### src/rtl/mux_scan_sequencer.sv
// mux_scan_sequencer
//
// Control stage that drives the 2-bit select of a 4:1 mux. It steps through
// the enabled channels in ascending order, waits SETTLE_CYCLES on each one,
// samples the mux output, and hands the assembled 4-bit word downstream.
// Scanning is single-shot, or continuous until reset.
//
// Handshake: word_valid rises together with a new word. word and word_valid
// then hold stable until the consumer raises word_ready. A transfer happens
// on any rising clk edge where word_valid && word_ready are both high, and
// word_valid drops in the following cycle. word_ready has no effect while
// word_valid is low.
//
// Parameters:
//   SETTLE_CYCLES  cycles held on a channel before sampling (1..15)
//   CNT_W          settle counter width, 2**CNT_W > SETTLE_CYCLES
//
// Ports:
//   clk          system clock, rising edge
//   rst_n        asynchronous active-low reset
//   start        one-cycle pulse that begins a scan (honoured in IDLE only)
//   cont         sampled with start; 1 = rescan after every accepted word
//   en_mask[3:0] channel enables, latched when start is accepted
//   mux_f        output of the 4:1 mux
//   sel[1:0]     registered mux select
//   word[3:0]    captured word, bit i = channel i, disabled channels read 0
//   word_valid   word available
//   word_ready   consumer accepts the word
//   busy         high in every state except IDLE
//   word_parity  XOR of word bits (only when MUX_SCAN_PARITY_EN is defined)
//
// Build option: define MUX_SCAN_PARITY_EN to add the word_parity output.
//
// The FSM state is held in state_q (type state_t) so that checkers can bind
// to it directly.

module mux_scan_sequencer #(
    parameter int SETTLE_CYCLES = 2,
    parameter int CNT_W         = 4
) (
    input  logic       clk,
    input  logic       rst_n,
    input  logic       start,
    input  logic       cont,
    input  logic [3:0] en_mask,
    input  logic       mux_f,
    output logic [1:0] sel,
    output logic [3:0] word,
    output logic       word_valid,
    input  logic       word_ready,
    output logic       busy
`ifdef MUX_SCAN_PARITY_EN
    ,
    output logic       word_parity
`endif
);

    typedef enum logic [1:0] {
        IDLE   = 2'd0,
        SETTLE = 2'd1,
        SAMPLE = 2'd2,
        EMIT   = 2'd3
    } state_t;

    // Counter value seen on the last settle cycle of a channel.
    localparam logic [CNT_W-1:0] CNT_LAST = CNT_W'(SETTLE_CYCLES - 1);

    state_t           state_q, state_d;
    logic [CNT_W-1:0] cnt_q, cnt_d;
    logic [3:0]       mask_q, mask_d;
    logic             cont_q, cont_d;
    logic [3:0]       shadow_q, shadow_d;
    logic [1:0]       sel_d;
    logic [3:0]       word_d;
    logic             valid_d;
    logic [3:0]       captured;
    logic [2:0]       next_info;

    // Lowest set bit of a non-zero mask.
    function automatic logic [1:0] lowest_ch(input logic [3:0] m);
        logic [1:0] r;
        r = 2'd0;
        for (int i = 3; i >= 0; i--) begin
            if (m[i]) r = 2'(i);
        end
        return r;
    endfunction

    // {found, index} of the lowest enabled channel strictly above cur.
    function automatic logic [2:0] next_ch(input logic [3:0] m, input logic [1:0] cur);
        logic [2:0] r;
        r = 3'b000;
        for (int i = 3; i >= 0; i--) begin
            if (m[i] && (i > int'(cur))) r = {1'b1, 2'(i)};
        end
        return r;
    endfunction

    // Shadow with the bit for the current channel replaced by the mux output.
    // Used both to update the shadow and, on the last channel, to load the
    // output word in the same edge so no extra cycle is spent.
    always_comb begin
        captured      = shadow_q;
        captured[sel] = mux_f;
    end

    assign next_info = next_ch(mask_q, sel);

    always_comb begin
        state_d  = state_q;
        cnt_d    = cnt_q;
        mask_d   = mask_q;
        cont_d   = cont_q;
        shadow_d = shadow_q;
        sel_d    = sel;
        word_d   = word;
        valid_d  = word_valid;

        case (state_q)
            IDLE: begin
                if (start && (en_mask != 4'h0)) begin
                    state_d  = SETTLE;
                    mask_d   = en_mask;
                    cont_d   = cont;
                    shadow_d = 4'h0;
                    sel_d    = lowest_ch(en_mask);
                    cnt_d    = '0;
                end
            end

            SETTLE: begin
                cnt_d = cnt_q + CNT_W'(1);
                if (cnt_q == CNT_LAST) begin
                    state_d = SAMPLE;
                end
            end

            SAMPLE: begin
                shadow_d = captured;
                if (next_info[2]) begin
                    sel_d   = next_info[1:0];
                    cnt_d   = '0;
                    state_d = SETTLE;
                end else begin
                    word_d  = captured;
                    valid_d = 1'b1;
                    state_d = EMIT;
                end
            end

            EMIT: begin
                if (word_ready) begin
                    valid_d = 1'b0;
                    if (cont_q) begin
                        // Restart from the latched mask; cont stays latched
                        // until reset.
                        state_d  = SETTLE;
                        sel_d    = lowest_ch(mask_q);
                        shadow_d = 4'h0;
                        cnt_d    = '0;
                    end else begin
                        state_d = IDLE;
                    end
                end
            end

            default: begin
                state_d = IDLE;
            end
        endcase
    end

    always_ff @(posedge clk or negedge rst_n) begin
        if (!rst_n) begin
            state_q    <= IDLE;
            cnt_q      <= '0;
            mask_q     <= 4'h0;
            cont_q     <= 1'b0;
            shadow_q   <= 4'h0;
            sel        <= 2'b00;
            word       <= 4'h0;
            word_valid <= 1'b0;
        end else begin
            state_q    <= state_d;
            cnt_q      <= cnt_d;
            mask_q     <= mask_d;
            cont_q     <= cont_d;
            shadow_q   <= shadow_d;
            sel        <= sel_d;
            word       <= word_d;
            word_valid <= valid_d;
        end
    end

`ifdef MUX_SCAN_PARITY_EN
    always_ff @(posedge clk or negedge rst_n) begin
        if (!rst_n) begin
            word_parity <= 1'b0;
        end else begin
            word_parity <= ^word_d;
        end
    end
`endif

    assign busy = (state_q != IDLE);

endmodule
### config.mk
export PLATFORM = ihp-sg13g2
export DESIGN_NAME = mux_scan_sequencer
export DESIGN_NICKNAME = d
export VERILOG_FILES = /design/src/rtl/mux_scan_sequencer.sv
export SDC_FILE = /design/constraint.sdc
export NUM_CORES = 1
export LEC_CHECK = 0
export ABC_AREA = 1
export BUFFER_PORTS_ARGS = -buffer_cell sg13g2_buf_2
export CAP_MARGIN = 10
export CORE_AREA = 17 17 80 83
export DETAILED_ROUTE_END_ITERATION = 8
export DIE_AREA = 0 0 97 100
export GPL_TIMING_DRIVEN = 1
export PLACE_DENSITY = 0.77
export SYNTH_ARGS = -nofsm -noshare
export SYNTH_HDL_FRONTEND = slang
export SYNTH_SLANG_ARGS = --single-unit
### constraint.sdc
create_clock -name clk -period 2.5 [get_ports clk]
set_input_delay 0.5 -clock clk [delete_from_list [all_inputs] [get_ports clk]]
set_output_delay 0.5 -clock clk [all_outputs]
set_load 0.005 [all_outputs]
==> out/qor.yml, run 1 <==
route:
  metal3WireLength_um: 1460
  drt_iter0_drc: 32
  drtPass1Iterations: 4
  routed-wl-metal4_um: 65
  metal2_length_um: 1700
  antenna_left: 0
  drc: 0
  num_vias: 951
  routed_wl_um: 3230
  wire_per_inst_um: 18.8
  viasPerCell: 5.53
yosys:
  synth_ff_type: "dfrbpq_1"
  synth_top_area_share_pct: 50.5
  synth_xor_area_share_pct: 0
  synth-seq-cells: 22
  yosys.cell_count.top_type: "nand2_1"
  synthSimpleGateAreaFrac_pct: 30.2
  synth_top_area_cell: "dfrbpq_1"
  synth_comb_area_leader: "simple AND/OR/NAND/NOR gates"
  syn_area_mm2: 0.00214
  synth_compound_area_share_pct: 8.15
  synthDistinctLibCells: 19
  syn_inst: 147
  synth.top_cells.by_area: "dfrbpq_1 50%, nand2_1 14%, o21ai_1 5.9%"
  ys.warnings.count: 1
  yosys-top-cells-count: "41 x nand2_1, 22 x dfrbpq_1, 18 x inv_1"
  syn_area_per_cell_um2: 14.5
  synth.yosys.seq_area_share_pct: 50.5
  syn_nets: 157
  muxShareOfSynthArea_pct: 5.44
power_and_ir_drop:
  combPwrFrac_pct: 31.6
  clockPowerShare_pct: 9.2
  p_int_mw: 0.875
  ir_drop_mv: 3.77
  switching_share_pct: 28.5
  pwr_density_cell_mw_per_mm2: 520
  p_leak_nw: 97.3
  seqPwrFrac_pct: 59.2
  p_sw_mw: 0.349
cts:
  cts_setup_buffers: 0
  cts_resized: 0
  postCtsHoldBufs: 0
  cts_root_buf: "buf_2"
  clock_latency_ns: 0.19
  cts_tree: "built"
  cts_made_buffers: 5
  cts_max_path_buffers: 2
  cts_sinks: 22
  cts_max_level: 2
  clkTransAtPathRegs_ns: 0.06
run:
  cap_viol_max_count: 0
timing:
  clock.fmax_mhz: 829
  rsz0062_at_grt: "no"
  layout_setup_ws_ns: 1.29
  holdWs_ns: 0.301
  drv_slew: 0
  drv_fanout: 0
  finClkSkew_ns: 0.00552
  worst_slew_pin_slew_ns: 0.338
  setup_viol: 0
  post-route-period-util_pct: 48.3
  finalSetupTns_ns: 0
  hold_viol: 0
  fin_crit_ns: 1.21
  relSlewSlack_pct: 86.5
min_path:
  hold_path_class: "reg -> reg"
  hold_start: "word_valid$_DFFE_PN0P_"
  worstHoldPathCells: 2
  min_to: "word_valid$_DFFE_PN0P_"
floorplanning:
  die_w_um: 97
  nWellTaps: 0
  rows: 16
  core_mm2: 0.00377
  io_pins: 18
  fp.dieH_um: 100
  start_util_pct: 56.6
  design.die.area_mm2: 0.00970
cells_and_area:
  post_route_cells_drive_above_1_share_pct: 20.9
  antenna-diode-count: 0
  final_net_count: 182
  synthToLayoutAreaGrowth_pct: 10.2
  utilization_pct: 62.4
setup_path:
  r2r-end: "cnt_q[2]$_DFFE_PN0P_"
  start_kind: "flip-flop"
  path_delay_family: "flip-flops"
  r2r_setup_slack_ns: 1.42
  cp.required_ns: 2.00
  max_stage_delay_ns: 0.26
  worstSetupEndpointType: "output pin"
  path_cells: "nor2_1, inv_1, buf_2"
  path_class: "reg -> out"
  r2r-start: "state_q[1]$_DFFE_PN0P_"
  crit_buf_inv: 2
  critPathSlowestCell: "dfrbpq_1"
  crit_arrival_ns: 0.71
  reg2regPathDepth: 8
  critPathMaxFanout: 6
status:
  outcome: "finished clean"
global_routing:
  track_usage_pct: 5.10
  grt_overflow: 0
  grt_max_degree: 9
  grt_pass1_vias: 978
  antenna_found_initial: 0
  grt_pass1_wl_um: 5280
place:
  port_buffers: 17
  place_congestion: 0.474
  place_hpwl_um: 2620
  dp_slack_ns: 1.19
==> power by group through the flow <==
stage	sequential, mW	combinational, mW	clock, mW
6_report	0.725	0.387	0.112
5_1_grt	0.734	0.439	0.130
4_1_cts	0.725	0.391	0.119
3_5_place_dp	0.735	0.387	0
3_3_place_gp	0.730	0.379	0
2_1_floorplan	0.719	0.283	0
==> sequential cells by signal, summed over array words and instances, names as in the netlist <==
| signal | cells |
|---|---|
| word | 4 |
| mask_q | 4 |
| shadow_q | 4 |
| word_valid | 1 |
| sel | 2 |
| state_q | 2 |
| cnt_q | 4 |
| cont_q | 1 |
==> worst max path at each step <==
stage / from / to / slack (ns) / depth (start not counted)
5_1_grt: state_q[1]$_DFFE_PN0P_ / busy / 1.22 / 3
2_1_floorplan: en_mask[1] / cont_q$_DFFE_PN0P_ / 1.38 / 5
4_1_cts: state_q[1]$_DFFE_PN0P_ / busy / 1.28 / 3
3_5_place_dp: en_mask[0] / state_q[0]$_DFFE_PN0P_ / 1.19 / 9
3_3_place_gp: en_mask[0] / state_q[0]$_DFFE_PN0P_ / 1.20 / 9
6_report: state_q[1]$_DFFE_PN0P_ / busy / 1.29 / 3
==> metrics by stage <==
stage / area (um2) / instances / power (mW)
2_1_floorplan: 2140 / 147 / 1.00
3_3_place_gp: 2300 / 165 / 1.11
3_5_place_dp: 2300 / 165 / 1.12
4_1_cts: 2350 / 172 / 1.24
5_1_grt: 2350 / 172 / 1.30
6_report: 2350 / 172 / 1.22
==> routing by layer <==
metal   global-route usage (%)  vias to the layer above  part of all wire, %
Metal5                       0                        -                    0
Metal4                       0                        0                  2.0
Metal3                    8.47                       13                   45
Metal2                    12.5                      408                   53
Metal1                       -                      530                    -
==> layout by cell type, fill, tap and decap left out <==
cell type	instances
nand2_1	41
buf_2	22
dfrbpq_1	22
inv_1	20
o21ai_1	14
nor2_1	11
nand2b_1	8
nand3_1	6
nor2_2	5
a21oi_1	4
mux2_2	4
nand2_2	3
nor2b_1	2
nand3b_1	2
mux2_1	2
buf_1	2
inv_4	1
inv_2	1
nor3_1	1
a22oi_1	1
==> cells by family after synthesis <==
group | after synthesis
compound gates | 19
mux | 6
buf+inv | 21
flops | 22
simple gates | 79
==> worst min-delay path, cell delays in order (launching register included) <==
cell and delay (ns):
dfrbpq_1 0.19, inv_1 0.03, a22oi_1 0.05
==> area by class of cell <==
cell class | instances | area (um2)
clock inverters | 2 | 10.9
fillers | 215 | 1420
clock buffers | 5 | 45.4
multi-input cells | 104 | 934
inverters | 20 | 116
repair buffers | 19 | 169
flip-flops and latches | 22 | 1080
No activity file was read; power rests on OpenSTA's default activity.
==> run 2, diff against run 1 <==
--- a/config.mk
+++ b/config.mk
@@ -8,11 +8,11 @@
 export ABC_AREA = 1
 export BUFFER_PORTS_ARGS = -buffer_cell sg13g2_buf_2
 export CAP_MARGIN = 10
-export CORE_AREA = 17 17 80 83
+export CORE_AREA = 17 17 83 86
 export DETAILED_ROUTE_END_ITERATION = 8
-export DIE_AREA = 0 0 97 100
+export DIE_AREA = 0 0 100 103
 export GPL_TIMING_DRIVEN = 1
-export PLACE_DENSITY = 0.77
+export PLACE_DENSITY = 0.74
 export SYNTH_ARGS = -nofsm -noshare
 export SYNTH_HDL_FRONTEND = slang
 export SYNTH_SLANG_ARGS = --single-unit
==> constraint.sdc (replaced) <==
create_clock -name clk -period 1.1 [get_ports clk]
set_input_delay 0.22 -clock clk [delete_from_list [all_inputs] [get_ports clk]]
set_output_delay 0.22 -clock clk [all_outputs]
set_load 0.005 [all_outputs]
==> out/qor.yml, run 2 (synthesis gave the netlist of run 1 again) <==
route:
  routed_wl_um: 3600  # +12%
  antenna_left: 0  # unchanged
  num_vias: 1003  # +5.5%
  routed-wl-metal4_um: 70  # +7.7%
  drt_iter0_drc: 36  # +13%
  drtPass1Iterations: 4  # unchanged
  viasPerCell: 5.57  # +0.78%
  wire_per_inst_um: 20.0  # +6.8%
  drc: 0  # unchanged
  metal2_length_um: 1890  # +11%
  metal3WireLength_um: 1640  # +13%
timing:
  clock.fmax_mhz: 992
  finalSetupTns_ns: 0  # unchanged
  setup_viol: 0  # unchanged
  finClkSkew_ns: 0.0146  # +0.00909 ns
  layout_setup_ws_ns: 0.0918  # -1.20 ns
  hold_viol: 0  # unchanged
  fin_crit_ns: 1.01
  rsz0062_at_grt: "no"
  relSlewSlack_pct: 90.0  # +3.5 points
  drv_fanout: 0  # unchanged
  worst_slew_pin_slew_ns: 0.250  # -0.0882 ns
  post-route-period-util_pct: 91.7
  drv_slew: 0  # unchanged
setup_path:
  path_cells: "nand2_2, nand2_1, nand2b_1, nor2_2, buf_1, mux2_2"
  critPathSlowestCell: "dfrbpq_2"
  crit_buf_inv: 1  # -1
  max_stage_delay_ns: 0.24  # -0.02 ns
  start_kind: "flip-flop"
  worstSetupEndpointType: "flip-flop"
  cp.required_ns: 1.19  # -0.81 ns
  critPathMaxFanout: 6  # unchanged
  path_delay_family: "simple AND/OR/NAND/NOR gates"
  path_class: "reg -> reg"
  crit_arrival_ns: 1.10  # +0.39 ns
cells_and_area:
  final_common_cell: "nand2_1"
  synthToLayoutAreaGrowth_pct: 13.3
  fill_cells: 235  # +9.3%
  finalNonFillerCells: 180  # +4.7%
  final_net_count: 190  # +4.4%
  antenna-diode-count: 0  # unchanged
  fin_area_mm2: 0.00242  # +2.9%
  post_route_cells_drive_above_1_share_pct: 22.8  # +1.8 points
  mostFrequentLayoutCells: "41 x nand2_1, 24 x buf_2, 20 x inv_1"
cts:
  cts_tree: "built"
  clkTransAtPathRegs_ns: 0.07  # about the same
  cts_sinks: 22  # unchanged
  postCtsHoldBufs: 0  # unchanged
  cts_root_buf: "buf_2"
  cts_made_buffers: 5  # unchanged
  clock_latency_ns: 0.21  # +0.02 ns
  cts_max_path_buffers: 2  # unchanged
  cts_max_level: 2  # unchanged
global_routing:
  grt_max_degree: 9  # unchanged
  track_usage_pct: 5.29  # +0.19 points
  grt_pass1_vias: 1055  # +7.9%
  grt_pass1_wl_um: 5940  # +12%
  antenna_found_initial: 0  # unchanged
  grt_overflow: 0  # unchanged
min_path:
  hold_path_class: "in -> reg"
floorplanning:
  core_mm2: 0.00419  # +11%
  fp.dieH_um: 103  # +3.0%
  nWellTaps: 0  # unchanged
  io_pins: 18  # unchanged
  start_util_pct: 50.9  # -5.7 points
  design.die.area_mm2: 0.0103  # +6.2%
  rows: 17  # +1
  die_w_um: 100  # +3.1%
place:
  dp_slack_ns: 0.00337  # -1.18 ns
  dpl-instance-area_mm2: 0.00232  # +1.0%
  port_buffers: 17  # unchanged
  place_congestion: 0.474  # about the same
  dp.cells: 168  # +1.8%
  place_hpwl_um: 2780  # +6.0%
power_and_ir_drop:
  p_leak_nw: 122  # +26%
  pwr_density_cell_mw_per_mm2: 1180  # +130%
  ir_drop_mv: 9.92  # +160%
run:
  cap_viol_max_count: 0  # unchanged
status:
  outcome: "finished clean"
## run 2: worst reg2reg max path, stage delays in order (launching register included)
cell	delay [ns]
dfrbpq_2	0.24
nand2_2	0.08
nand2_1	0.06
nand2b_1	0.10
nor2_2	0.11
buf_1	0.13
mux2_2	0.19
## run 2: area by class of cell
class	instances	area [um2]	area share, %
inverters	20	116	4.80
repair buffers	27	230	9.52
multi-input cells	104	934	38.6
clock inverters	2	10.9	0.450
flip-flops and latches	22	1080	44.8
clock buffers	5	45.4	1.87
## run 2: routing by layer
layer / part of all wire [%] / track usage (%) / vias up
Metal1: - / - / 544
Metal2: 52 / 12.7 / 449
Metal3: 46 / 8.85 / 10
Metal4: 1.9 / 0 / 0
Metal5: 0 / 0 / -
## run 2: stage by stage
step,utilization (%),total power [mW],hold WS (ns)
floorplan,-,2.28,0.266
detailed placement,55.3,2.57,0.283
CTS,57.1,2.85,0.155
global route,57.7,3.06,0.142
global placement,55.3,2.55,0.279
finish,57.7,2.85,0.163
## run 2: what timing repair did
item,4_1_cts,5_1_grt
resized for setup,0,3
setup buffers,2,3
endpoints found under the setup margin,5,13
pin swaps,1,0
## run 2: path summary, 6_finish.rpt
kind	depth (start not counted)	slack [ns]	end	startpoint
setup / recovery	6	0.09	word[3]$_DFFE_PN0P_	sel[0]$_DFFE_PN0P_
hold / removal	2	0.16	word_valid$_DFFE_PN0P_	word_ready
setup reg to reg	6	0.09	word[3]$_DFFE_PN0P_	sel[0]$_DFFE_PN0P_
hold reg to reg	2	0.31	cnt_q[2]$_DFFE_PN0P_	cnt_q[2]$_DFFE_PN0P_
max in group asynchronous	2	0.54	word[2]$_DFFE_PN0P_	rst_n
min in group asynchronous	1	0.26	sel[1]$_DFFE_PN0P_	rst_n
## run 2: power breakdown
group	internal, mW	switching [mW]
Combinational	0.424	0.501
Sequential	1.50	0.151
Clock	0.0966	0.178
==> run 3, diff against run 2 <==
==> config.mk (replaced) <==
export PLATFORM = ihp-sg13g2
export DESIGN_NAME = mux_scan_sequencer
export DESIGN_NICKNAME = d
export VERILOG_FILES = /design/src/rtl/mux_scan_sequencer.sv
export SDC_FILE = /design/constraint.sdc
export NUM_CORES = 1
export LEC_CHECK = 0
export CAP_MARGIN = 10
export CORE_AREA = 17 17 80 83
export DETAILED_ROUTE_END_ITERATION = 8
export DIE_AREA = 0 0 97 100
export DONT_BUFFER_PORTS = 1
export GPL_TIMING_DRIVEN = 1
export PLACE_DENSITY = 0.73
export SYNTH_ARGS = -nofsm -noshare
export SYNTH_HDL_FRONTEND = slang
export SYNTH_SLANG_ARGS = --single-unit
==> out/qor.yml, run 3 <==
cts:
  cts_max_path_buffers: 2  # unchanged
  postCtsHoldBufs: 0  # unchanged
  cts_max_level: 2  # unchanged
  clkTransAtPathRegs_ns: 0.07  # about the same
  cts_tree: "built"
  cts_made_buffers: 5  # unchanged
  cts_root_buf: "buf_2"
  clock_latency_ns: 0.20  # about the same
  cts_sinks: 22  # unchanged
timing:
  worst_slew_pin_slew_ns: 0.215  # -0.0352 ns
  drv_slew: 0  # unchanged
  drv_fanout: 0  # unchanged
  setup_viol: 0  # unchanged
  hold_viol: 0  # unchanged
  layout_setup_ws_ns: 0.0887  # -0.00310 ns
  post-route-period-util_pct: 91.9  # +0.28 points
  finClkSkew_ns: 0.00975  # -0.00486 ns
  clock.fmax_mhz: 989  # -0.31%
  fin_crit_ns: 1.01  # +0.00310 ns
  relSlewSlack_pct: 91.4  # +1.4 points
cells_and_area:
  fill_cells: 202  # -14%
  utilization_pct: 58.5  # +0.76 points
  final_common_cell: "dfrbpq_1"
  final_net_count: 145  # -24%
  mostFrequentLayoutCells: "17 x dfrbpq_1, 13 x inv_1, 11 x nand2_1, 11 x nand2b_1, 10 x mux2_1"
  multi_input_area_um2: 920  # -1.6%
  post_route_cells_drive_above_1_share_pct: 12.6  # -10 points
  seq_area_mm2: 0.00109  # +0.34%
  synthToLayoutAreaGrowth_pct: 6.48
  antenna-diode-count: 0  # unchanged
yosys:
  synth.yosys.seq_area_share_pct: 52.0  # +1.6 points
  synth_top_area_share_pct: 52.0  # +1.6 points
  ys.warnings.count: 1  # unchanged
  synth_top_area_cell: "dfrbpq_1"
  synth_ff_type: "dfrbpq_1"
  yosys-top-cells-count: "22 x dfrbpq_1, 12 x inv_1, 11 x nand2_1, 11 x nand2b_1, 10 x mux2_1"
  syn_area_per_cell_um2: 17.1  # +18%
  synth.top_cells.by_area: "dfrbpq_1 52%, mux2_1 8.8%, nand2b_1 4.8%"
  synthDistinctLibCells: 23  # +4
  synth-seq-cells: 22  # unchanged
  syn_inst: 121  # -18%
  syn_nets: 131  # -17%
  yosys.cell_count.top_type: "dfrbpq_1"
  syn_area_mm2: 0.00207  # -3.0%
setup_path:
  critPathMaxFanout: 6  # unchanged
  reg2regPathDepth: 6  # unchanged
  start_kind: "flip-flop"
  r2r_setup_slack_ns: 0.09  # about the same
  crit_arrival_ns: 1.11  # about the same
  path_class: "reg -> reg"
  r2r-end: "sel[0]$_DFFE_PN0P_"
  cp.required_ns: 1.20  # about the same
  worstSetupEndpointType: "flip-flop"
  r2r-start: "sel[0]$_DFFE_PN0P_"
place:
  dp_slack_ns: 0.00117  # -0.00220 ns
  port_buffers: 0  # -17
  place_hpwl_um: 2480  # -11%
  place_congestion: 0.506  # +6.7%
route:
  drtPass1Iterations: 4  # unchanged
  num_vias: 868  # -13%
  drc: 0  # unchanged
  drt_iter0_drc: 45  # +25%
  antenna_left: 0  # unchanged
  routed_wl_um: 3260  # -9.5%
  viasPerCell: 6.43  # +15%
  wire_per_inst_um: 24.1  # +21%
status:
  outcome: "finished clean"
power_and_ir_drop:
  clockPowerShare_pct: 8.7  # -0.9 points
  ir_drop_mv: 11.5  # +16%
  p_sw_mw: 0.822  # -0.99%
  switching_share_pct: 27.4  # -1.6 points
  combPwrFrac_pct: 32.4  # about the same
  p_int_mw: 2.17  # +7.3%
  seqPwrFrac_pct: 58.9  # +0.9 points
  p_leak_nw: 108  # -12%
  pwr_density_cell_mw_per_mm2: 1360  # +15%
floorplanning:
  design.die.area_mm2: 0.00970  # -5.8%
  start_util_pct: 54.9  # +4.0 points
  fp.dieH_um: 100  # -2.9%
  die_w_um: 97  # -3.0%
  nWellTaps: 0  # unchanged
  io_pins: 18  # unchanged
  core_mm2: 0.00377  # -10%
  rows: 16  # -1
global_routing:
  grt_max_degree: 23  # +14
  track_usage_pct: 5.42  # +0.12 points
  antenna_found_initial: 0  # unchanged
  grt_pass1_vias: 889  # -16%
  grt_overflow: 0  # unchanged
  grt_pass1_wl_um: 5460  # -8.0%
min_path:
  hold_start: "word_ready"
  hold_path_class: "in -> reg"
  min_to: "word_valid$_DFFE_PN0P_"
  worstHoldPathCells: 1  # -1
run:
  cap_viol_max_count: 0  # unchanged
[run 3: cell types whose count changed in the layout (fill, tap and decap cells not counted), sizes merged, moves of 4 or more]
| cell | delta |
|---|---|
| nor2 | -9 |
| nand2 | -32 |
| inv | -8 |
| nor2b | +4 |
| a21oi | +5 |
| a22oi | +5 |
| o21ai | -5 |
| a21o | +4 |
| nand3 | -4 |
| buf | -19 |
| mux2 | +4 |
[run 3: cells by family after synthesis]
kind of cell              count (synthesis)  share of synthesized area (%)
DFF                                      22                           52.0
buffers and inverters                    13                           3.59
xor gates and xnor gates                  2                           1.40
AOI/OAI and AO/OA                        30                           15.1
and+or+nand+nor                          44                           19.1
muxes                                    10                           8.76
[run 3: repair_timing]
action                                  CTS  global route
endpoints found under the setup margin    2             3
pin swaps                                 1             3
gates resized for setup                   0             6
setup buffers                             1             2
[run 3: routing by layer]
metal,vias up,routed length [um],global-route usage (%)
Metal5,-,0,0
Metal2,389,1590,13.1
Metal4,0,85,0
Metal1,462,-,-
Metal3,17,1590,9.12
[run 3: area by class of cell]
class                   instances  share of cell area, %
multi-input cells              86                   41.7
inverters                      12                   3.04
clock buffers                   5                   2.06
repair buffers                  8                   3.45
flip-flops and latches         22                   49.3
clock inverters                 2                  0.493
[run 3: worst max-delay path, cell delays in order, from the launching register on]
cell and delay [ns]:
dfrbpq_2 0.23, nor2_2 0.09, a21oi_2 0.10, a221oi_1 0.16, buf_2 0.14, nor2b_1 0.11, a21o_1 0.08
[run 3: how the worst max path moves through the flow]
stage / startpoint / endpoint / cells past startpoint
floorplan: en_mask[3] / sel[0]$_DFFE_PN0P_ / 5
global placement: mask_q[3]$_DFFE_PN0P_ / sel[0]$_DFFE_PN0P_ / 5
detailed placement: state_q[0]$_DFFE_PN0P_ / sel[0]$_DFFE_PN0P_ / 5
CTS: state_q[0]$_DFFE_PN0P_ / sel[0]$_DFFE_PN0P_ / 6
global route: sel[0]$_DFFE_PN0P_ / sel[0]$_DFFE_PN0P_ / 6
finish: sel[0]$_DFFE_PN0P_ / sel[0]$_DFFE_PN0P_ / 6
[run 3: power groups by stage]
| stage | Combinational (mW) | Clock (mW) | Sequential, mW |
|---|---|---|---|
| CTS | 0.905 | 0.271 | 1.76 |
| detailed placement | 0.885 | 0 | 1.78 |
| global route | 1.08 | 0.313 | 1.80 |
| finish | 0.970 | 0.261 | 1.76 |
| global placement | 0.868 | 0 | 1.77 |
| floorplan | 0.712 | 0 | 1.72 |
[run 3: metrics by stage]
stage / instances / power, mW / setup TNS (ns) / hold slack [ns] / cell area (um2)
finish: 135 / 2.99 / 0 / 0.0864 / 2210
global route: 135 / 3.19 / -0.00612 / 0.0649 / 2210
CTS: 133 / 2.93 / 0 / 0.0849 / 2160
detailed placement: 125 / 2.66 / 0 / 0.303 / 2100
global placement: 125 / 2.64 / 0 / 0.289 / 2100
floorplan: 121 / 2.43 / 0 / 0.271 / 2070
